[src/rtl/delay_line_capture_ctrl.sv]
// Delay-line launcher and capture engine: toggles the launch pin, samples every tap for
// P_DL_LENGTH cycles, then drains the captured bits as bytes over a valid/ready stream.
module delay_line_capture_ctrl #(
   parameter int P_DL_LENGTH = 16,
   parameter int P_CHANNELS  = 1,
   parameter int P_SETTLE    = 0
) (
   input  logic                  i_clk,
   input  logic                  i_rst,
   input  logic                  i_start,
   input  logic                  i_restore,
   input  logic [P_CHANNELS-1:0] i_dl_rx,
   output logic                  o_dl_tx,
   output logic                  o_busy,
   output logic [7:0]            o_byte_data,
   output logic                  o_byte_valid,
   input  logic                  i_byte_ready,
   output logic                  o_overrun
);
   localparam int L      = P_DL_LENGTH;
   localparam int NB     = L / 8;
   localparam int N      = P_CHANNELS * NB;
   localparam int SAMP_W = $clog2(L + 1);
   localparam int BYTE_W = $clog2(N + 1);
   localparam int SET_W  = (P_SETTLE > 0) ? $clog2(P_SETTLE + 1) : 1;
   localparam logic [SAMP_W-1:0] SAMP_LAST = SAMP_W'(L - 1);
   localparam logic [BYTE_W-1:0] BYTE_LAST = BYTE_W'(N - 1);
   localparam logic [SET_W-1:0]  SET_LAST  = SET_W'((P_SETTLE > 0) ? P_SETTLE - 1 : 0);

   typedef enum logic [1:0] {IDLE, SETTLE, CAPTURE, DRAIN} state_t;

   state_t                         r_state, w_next;
   logic [P_CHANNELS-1:0][L-1:0]   r_shreg;
   logic [SAMP_W-1:0]              r_samp_cnt;
   logic [BYTE_W-1:0]              r_byte_idx;
   logic [SET_W-1:0]               r_set_cnt;
   logic                           r_tx, r_restore, r_overrun, r_byte_valid;
   logic [7:0]                     r_byte_data;
   logic                           w_accept, w_last, w_hs;
   logic [BYTE_W-1:0]              w_nidx;
   logic [7:0]                     w_bytes [2**BYTE_W];

   // Flat byte view of all shift registers; padding entries are never selected.
   for (genvar g = 0; g < 2**BYTE_W; g++) begin : g_bytes
      if (g < N) begin : g_real
         assign w_bytes[g] = r_shreg[g / NB][8*(g % NB) +: 8];
      end else begin : g_pad
         assign w_bytes[g] = 8'h00;
      end
   end

   assign w_hs   = r_byte_valid & i_byte_ready;
   assign w_nidx = r_byte_idx + BYTE_W'(1);

   always_ff @(posedge i_clk) begin
      if (i_rst) r_state <= IDLE;
      else       r_state <= w_next;
   end

   always_comb begin
      w_next   = r_state;
      w_accept = 1'b0;
      w_last   = 1'b0;
      case (r_state)
         IDLE:    if (i_start) begin
                     w_accept = 1'b1;
                     w_next   = (P_SETTLE > 0) ? SETTLE : CAPTURE;
                  end
         SETTLE:  if (r_set_cnt == SET_LAST) w_next = CAPTURE;
         CAPTURE: if (r_samp_cnt == SAMP_LAST) w_next = DRAIN;
         DRAIN:   if (w_hs && r_byte_idx == BYTE_LAST) begin
                     w_last = 1'b1;
                     w_next = IDLE;
                  end
         default: w_next = IDLE;
      endcase
   end

   always_ff @(posedge i_clk) begin
      if (i_rst) begin
         r_shreg      <= '0;
         r_samp_cnt   <= '0;
         r_byte_idx   <= '0;
         r_set_cnt    <= '0;
         r_tx         <= 1'b1;
         r_restore    <= 1'b0;
         r_overrun    <= 1'b0;
         r_byte_valid <= 1'b0;
         r_byte_data  <= 8'h00;
      end else begin
         r_overrun <= i_start && (r_state != IDLE);
         if (w_accept) begin
            r_tx      <= ~r_tx;
            r_restore <= i_restore;
         end else if (w_last && r_restore) begin
            r_tx <= ~r_tx;
         end
         case (r_state)
            SETTLE: r_set_cnt <= (w_next != SETTLE) ? '0 : r_set_cnt + 1'b1;
            CAPTURE: begin
               for (int c = 0; c < P_CHANNELS; c++)
                  r_shreg[c] <= {r_shreg[c][L-2:0], i_dl_rx[c]};
               if (w_next != CAPTURE) begin
                  // Byte 0 must already include the sample being shifted in on this edge.
                  r_samp_cnt   <= '0;
                  r_byte_idx   <= '0;
                  r_byte_valid <= 1'b1;
                  r_byte_data  <= {r_shreg[0][6:0], i_dl_rx[0]};
               end else begin
                  r_samp_cnt <= r_samp_cnt + 1'b1;
               end
            end
            DRAIN: if (w_hs) begin
               if (w_last) begin
                  r_byte_valid <= 1'b0;
                  r_byte_idx   <= '0;
               end else begin
                  r_byte_idx  <= w_nidx;
                  r_byte_data <= w_bytes[w_nidx];
               end
            end
            default: ;
         endcase
      end
   end

   assign o_dl_tx      = r_tx;
   assign o_busy       = (r_state != IDLE);
   assign o_byte_data  = r_byte_data;
   assign o_byte_valid = r_byte_valid;
   assign o_overrun    = r_overrun;
endmodule

[config.mk]
export PLATFORM = ihp-sg13g2
export DESIGN_NAME = delay_line_capture_ctrl
export DESIGN_NICKNAME = d
export VERILOG_FILES = /design/src/rtl/delay_line_capture_ctrl.sv
export SDC_FILE = /design/constraint.sdc
export NUM_CORES = 1
export LEC_CHECK = 0
export ABC_AREA = 0
export ABC_CLOCK_PERIOD_IN_PS = 1250
export BUFFER_PORTS_ARGS = -buffer_cell sg13g2_buf_2
export CAP_MARGIN = 20
export CELL_PAD_IN_SITES_DETAIL_PLACEMENT = 0
export CELL_PAD_IN_SITES_GLOBAL_PLACEMENT = 1
export CORE_MARGIN = 20
export CORE_UTILIZATION = 47
export DETAILED_ROUTE_END_ITERATION = 7
export GPL_TIMING_DRIVEN = 0
export PLACE_DENSITY = 0.8
export SLEW_MARGIN = 20
export SYNTH_ARGS = -nofsm -noshare
export SYNTH_HDL_FRONTEND = slang
export SYNTH_SLANG_ARGS = --single-unit
[constraint.sdc]
create_clock -name i_clk -period 1.25 [get_ports i_clk]
set_input_delay 0.25 -clock i_clk [delete_from_list [all_inputs] [get_ports i_clk]]
set_output_delay 0.25 -clock i_clk [all_outputs]
set_load 0.02 [all_outputs]
==> results of run 1 <==
layer usage:
metal | GRT usage (%) | vias up
Metal1 | - | 825
Metal2 | 13.74 | 686
Metal3 | 8.111 | 17
Metal4 | 0 | 0
Metal5 | 0 | -
where the power goes:
part	internal, mW	total [mW]	switching (mW)
Combinational	0.0355	0.103	0.0674
Sequential	1.62	1.63	0.00930
Clock	0.271	0.541	0.270
final cells by class:
type / instances / area, µm²
Inverter: 4 / 21.77
Fill cell: 375 / 2631
Clock buffer: 9 / 130.6
Sequential cell: 37 / 1816
Clock inverter: 3 / 16.33
Tie cell: 37 / 268.5
Timing Repair Buffer: 34 / 284.9
Buffer: 12 / 101.6
Multi-Input combinational cell: 142 / 1359
worst max-delay path: stages, from the launching register on:
cell and delay (ns):
dfrbpq_2 0.21, nand2b_1 0.07, buf_4 0.09, buf_2 0.11, or3_1 0.20, a21o_1 0.13, buf_4 0.11, mux2_1 0.14
registers in the layout (all words and copies together) (netlist names):
signal	count
o_overrun	1
r_restore	1
r_samp_cnt	5
r_byte_idx	2
o_dl_tx	1
r_state	2
r_shreg	16
o_byte_data	8
o_byte_valid	1
kinds of logic (layout without fill, tap and decap cells):
logic type / count (synthesis) / after routing / synth area share (%)
simple gates: 95 / 95 / 23.79
compound gates: 35 / 35 / 11.10
other cells: 1 / 37 / 0.2198
xor+xnor: 3 / 3 / 1.319
flops: 37 / 37 / 54.89
buf+inv: 16 / 62 / 3.736
mux: 9 / 9 / 4.945
timing repair:
item,CTS,global route
pin swaps,1,1
setup endpoints to repair,16,18
gates cloned,0,0
resized for setup,3,3
setup buffers,0,7
layout by cell type, fill, tap and decap left out, drive strengths merged, types with 2 or more instances in the layout:
cell type	count
and2	2
nand2b	7
nand2	38
tiehi	37
o21ai	2
mux2	9
nor2b	10
nor3	13
inv	7
nand3	4
a21oi	23
a221oi	8
nor2	15
buf	55
xnor2	2
dfrbpq	37
worst max path at each step:
stage / slack (ns) / to / depth (start not counted)
finish: 0.07 / o_byte_data[0]$_SDFFE_PP0P_ / 7
global route: 0.01 / r_samp_cnt[1]$_SDFFE_PP0P_ / 7
CTS: 0.002 / o_byte_data[0]$_SDFFE_PP0P_ / 7
detailed placement: -0.12 / r_samp_cnt[1]$_SDFFE_PP0P_ / 7
global placement: 0.10 / o_byte_data[5]$_SDFFE_PP0P_ / 6
floorplan: 0.23 / o_byte_data[6]$_SDFFE_PP0P_ / 6
stage by stage:
| stage | std cells | hold slack, ns | util (%) | setup TNS, ns |
|---|---|---|---|---|
| 3_5_place_dp | 259 | 0.2785 | 57.14 | -2.529 |
| 6_report | 278 | 0.2035 | 60.32 | 0 |
| 2_1_floorplan | 232 | 0.2521 | - | 0 |
| 5_1_grt | 278 | 0.1891 | 60.32 | 0 |
| 3_3_place_gp | 248 | 0.2632 | 55.94 | 0 |
| 4_1_cts | 271 | 0.2006 | 59.44 | 0 |
==> flow_metrics.tcl, run 1 <==
set metrics [dict create \
    hold_violations 0 \
    ys.flop_type "dfrbpq_1" \
    grt_pass1_wl_mm 9.151 \
    dp_hpwl_mm 4.365 \
    p_leak_nw 175.2 \
    drv_cap 0 \
    min_from "i_restore" \
    boundaryPins 18 \
    placement_rows 21 \
    end_kind "register" \
    syn_to_final_growth_pct 21.10 \
    antenna_cells 0 \
    status "complete, no violations" \
    layout_min_cycle_time_ns 1.180 \
    avgSynthCellArea_um2 16.85 \
    r2r_start "r_state[1]$_SDFF_PP0_" \
    cts_sinks 37 \
    min_to "r_restore$_SDFFE_PP0P_" \
    cts_tree "done" \
    drv_fanout 0 \
    yosysTopAreaCell "dfrbpq_1" \
    hold_path_class "in -> reg" \
    place.gp.congestion 0.4633 \
    synthTopCellsByCount "38 x nand2_1, 37 x dfrbpq_1, 23 x a21oi_1, 15 x nor2_1, 13 x nor3_1" \
    pre_cts_slack_ns -0.1211 \
    setup_slack_ns 0.06955 \
    synth_most_common_cell "nand2_1" \
    cp_max_fo 8 \
    r2r-end "o_byte_data[0]$_SDFFE_PP0P_" \
    synth_cell_types 26 \
    via_count 1528 \
    cts_made_buffers 9 \
    rsz0062_at_grt "false" \
    yosysWarnings 1 \
    cts_hold_buf 0 \
    worst_pin_slew_ns 0.2713 \
    io_buffers 16 \
    critPathKind "reg -> reg" \
    p_per_area_mw_per_mm2 567.7 \
    cts_buffer_depth 2 \
    start_kind "register" \
    placed_area_mm2 0.003788 \
    rrSetupSlack_ns 0.07 \
    viasPerCell 5.496 \
    peakVddDrop_mv 3.510 \
    synthTopCellsByArea "dfrbpq_1 55%, nand2_1 8.4%, a21oi_1 6.3%" \
    highest_layer "Metal4" \
    synth_seq_cells 37 \
    drv_slew 0 \
    start_util_pct 49.81 \
    wl_metal2_mm 3.210 \
    arrival_ns 1.29 \
    die_w_um 123.8 \
    grt_pass1_vias 1531 \
    drive_above_1_share_pct 12.23 \
    root_buffer "buf_4" \
    wl_mm 5.675 \
    final_antenna_net_count 0 \
    reg2regPathDepth 7 \
    syn_inst 196 \
    fmax_mhz 847.1 \
    seq_area_frac_synth_pct 54.89 \
    overflow 0 \
    tapCellCount 0 \
    min_period_over_period_pct 94.44 \
    grt_max_degree 9 \
    finClkSkew_ns 0.004835 \
    layout.nets 283 \
    crit_start "r_state[1]$_SDFF_PP0_" \
    slew_headroom_pct 89.18 \
    chipHeight_um 123.8 \
    critPathRequiredTime_ns 1.36 \
    netlist_area_mm2 0.003302 \
    grt_antenna_before_repair 0 \
    design_area_mm2 0.003999 \
    path_clk_slew_ns 0.04 \
    drt-pass1-iter-count 4 \
    synth_top_area_share_pct 54.89 \
    min_path_cells 3 \
    dieArea_mm2 0.01533 \
    report.final.setup_viol 0 \
    coreArea_mm2 0.006630 \
    drcViolationCount 0 \
    drt_iter0_drc 42 \
    globalRouteTotalUtil_pct 5.282 \
    wl_per_cell_um 20.41 \
    wl_metal3_mm 2.399 \
    h-tree-depth 3 \
    clkLatencyLatePin_ns 0.23 \
    finalPower_mw 2.270 \
    wl_metal4_um 65 \
]
Note: power is estimated with default switching activity, not from simulation.
==> inputs of run 2 (changes only) <==
--- a/config.mk
+++ b/config.mk
@@ -12,10 +12,10 @@
 export CELL_PAD_IN_SITES_DETAIL_PLACEMENT = 0
 export CELL_PAD_IN_SITES_GLOBAL_PLACEMENT = 1
 export CORE_MARGIN = 20
-export CORE_UTILIZATION = 47
+export CORE_UTILIZATION = 35
 export DETAILED_ROUTE_END_ITERATION = 7
 export GPL_TIMING_DRIVEN = 0
-export PLACE_DENSITY = 0.8
+export PLACE_DENSITY = 0.62
 export SLEW_MARGIN = 20
 export SYNTH_ARGS = -nofsm -noshare
 export SYNTH_HDL_FRONTEND = slang
==> flow_metrics.tcl, run 2 (same netlist as run 1, synthesis figures left out) <==
set metrics [dict create \
    slew_headroom_pct 88.51 \
    p_per_area_mw_per_mm2 570.2 \
    placed_area_mm2 0.003788 \
    status "complete, no violations" \
    drcViolationCount 0 \
    arrival_ns 1.26 \
    placement_rows 24 \
    drt-pass1-iter-count 4 \
    fmax_mhz 866.2 \
    viasPerCell 5.297 \
    cts_sinks 37 \
    min_period_over_period_pct 92.35 \
    fin_util_pct 45.30 \
    final_cell_mix "38 x nand2_1, 37 x tiehi, 35 x dfrbpq_1, 23 x a21oi_1" \
    grt_pass1_vias 1604 \
    critPathRequiredTime_ns 1.36 \
    min_from "i_restore" \
    globalRouteTotalUtil_pct 4.436 \
    grt_max_degree 9 \
    final_antenna_net_count 0 \
    cts_made_buffers 9 \
    cts_buffer_depth 2 \
    dieArea_mm2 0.01881 \
    boundaryPins 18 \
    drv_fanout 0 \
    path_clk_slew_ns 0.04 \
    grt_pass1_wl_mm 9.316 \
    end_kind "register" \
    grt_antenna_before_repair 0 \
    largest_register_ffs 16 \
    cts_tree "done" \
    syn_to_final_growth_pct 20.66 \
    io_buffers 16 \
    h-tree-depth 3 \
    dp_hpwl_mm 4.335 \
    antenna_cells 0 \
    coreArea_mm2 0.008796 \
    report.final.setup_viol 0 \
    worst_pin_slew_ns 0.2881 \
    wl_mm 5.679 \
    top_register "r_shreg" \
    clkLatencyLatePin_ns 0.23 \
    r2r_start "r_state[1]$_SDFF_PP0_" \
    design_area_mm2 0.003984 \
    p_leak_nw 305.9 \
    start_util_pct 37.54 \
    tapCellCount 0 \
    wl_per_cell_um 20.58 \
    peakVddDrop_mv 4.675 \
    hold_path_class "in -> reg" \
    drv_cap 0 \
    hold_violations 0 \
    finClkSkew_ns 0.003831 \
    root_buffer "buf_4" \
    cp_max_fo 8 \
    drt_iter0_drc 49 \
    chipHeight_um 137.1 \
    crit_start "r_state[1]$_SDFF_PP0_" \
    die_w_um 137.1 \
    overflow 0 \
    layout_min_cycle_time_ns 1.154 \
    fin_cells 276 \
    critPathKind "reg -> reg" \
    layout_commonest_cell "nand2_1" \
    post-place-cells 259 \
    rsz0062_at_grt "false" \
    place.gp.congestion 0.4917 \
    drive_above_1_share_pct 12.32 \
    layout.nets 281 \
    drv_slew 0 \
    via_count 1462 \
    start_kind "register" \
]
==> run 2: final timing paths <==
check,to,slack [ns],depth (start not counted)
hold reg to reg,r_samp_cnt[4]$_SDFFE_PP0P_,0.28,2
setup reg to reg,o_byte_data[7]$_SDFFE_PP0P_,0.1,7
setup / recovery,o_byte_data[7]$_SDFFE_PP0P_,0.1,7
hold / removal,r_restore$_SDFFE_PP0P_,0.20,3
==> run 2: layer usage <==
| layer | wire (µm) | vias to the layer above | global-route usage [%] |
|---|---|---|---|
| Metal5 | 0 | - | 0 |
| Metal4 | 73 | 0 | 0 |
| Metal3 | 2683 | 14 | 7.595 |
| Metal2 | 2922 | 628 | 10.47 |
| Metal1 | - | 820 | - |
==> run 2: stage by stage <==
step           hold WS (ns)  power [mW]  TNS (ns)  worst slack, ns
6_report             0.2026       2.272         0          0.09557
5_1_grt              0.1944       2.357         0          0.01713
4_1_cts              0.1906       2.298         0          0.01092
3_5_place_dp         0.2679       1.741    -3.036          -0.1462
3_3_place_gp         0.2658       1.733         0          0.06912
2_1_floorplan        0.2521       1.704         0           0.2319
==> run 2: repair_timing <==
item / in CTS / in global routing
hold buffers: 0 / 0
endpoints found under the setup margin: 16 / 19
endpoints found under the hold margin: 0 / 0
pin swaps: 1 / 1
setup buffers: 1 / 4
resized for setup: 2 / 3
==> run 2: worst max-delay path, stage by stage (launching register included) <==
cell and delay [ns]:
dfrbpq_2 0.22, nand2b_1 0.07, buf_4 0.08, buf_2 0.11, or3_1 0.18, a21o_1 0.13, buf_4 0.11, mux2_1 0.14
==> run 2: cell type report <==
class / instances / area [µm²]
Clock buffer: 9 / 130.6
Clock inverter: 3 / 16.33
Sequential cell: 37 / 1816
Tie cell: 37 / 268.5
Multi-Input combinational cell: 142 / 1359
Fill cell: 578 / 4812
Inverter: 4 / 21.77
Timing Repair Buffer: 32 / 270.3
Buffer: 12 / 101.6
==> run 2: where the power goes <==
part	switching (mW)	internal, mW
Combinational	0.0637	0.0339
Clock	0.277	0.271
Sequential	0.00924	1.62
Total	0.350	1.92
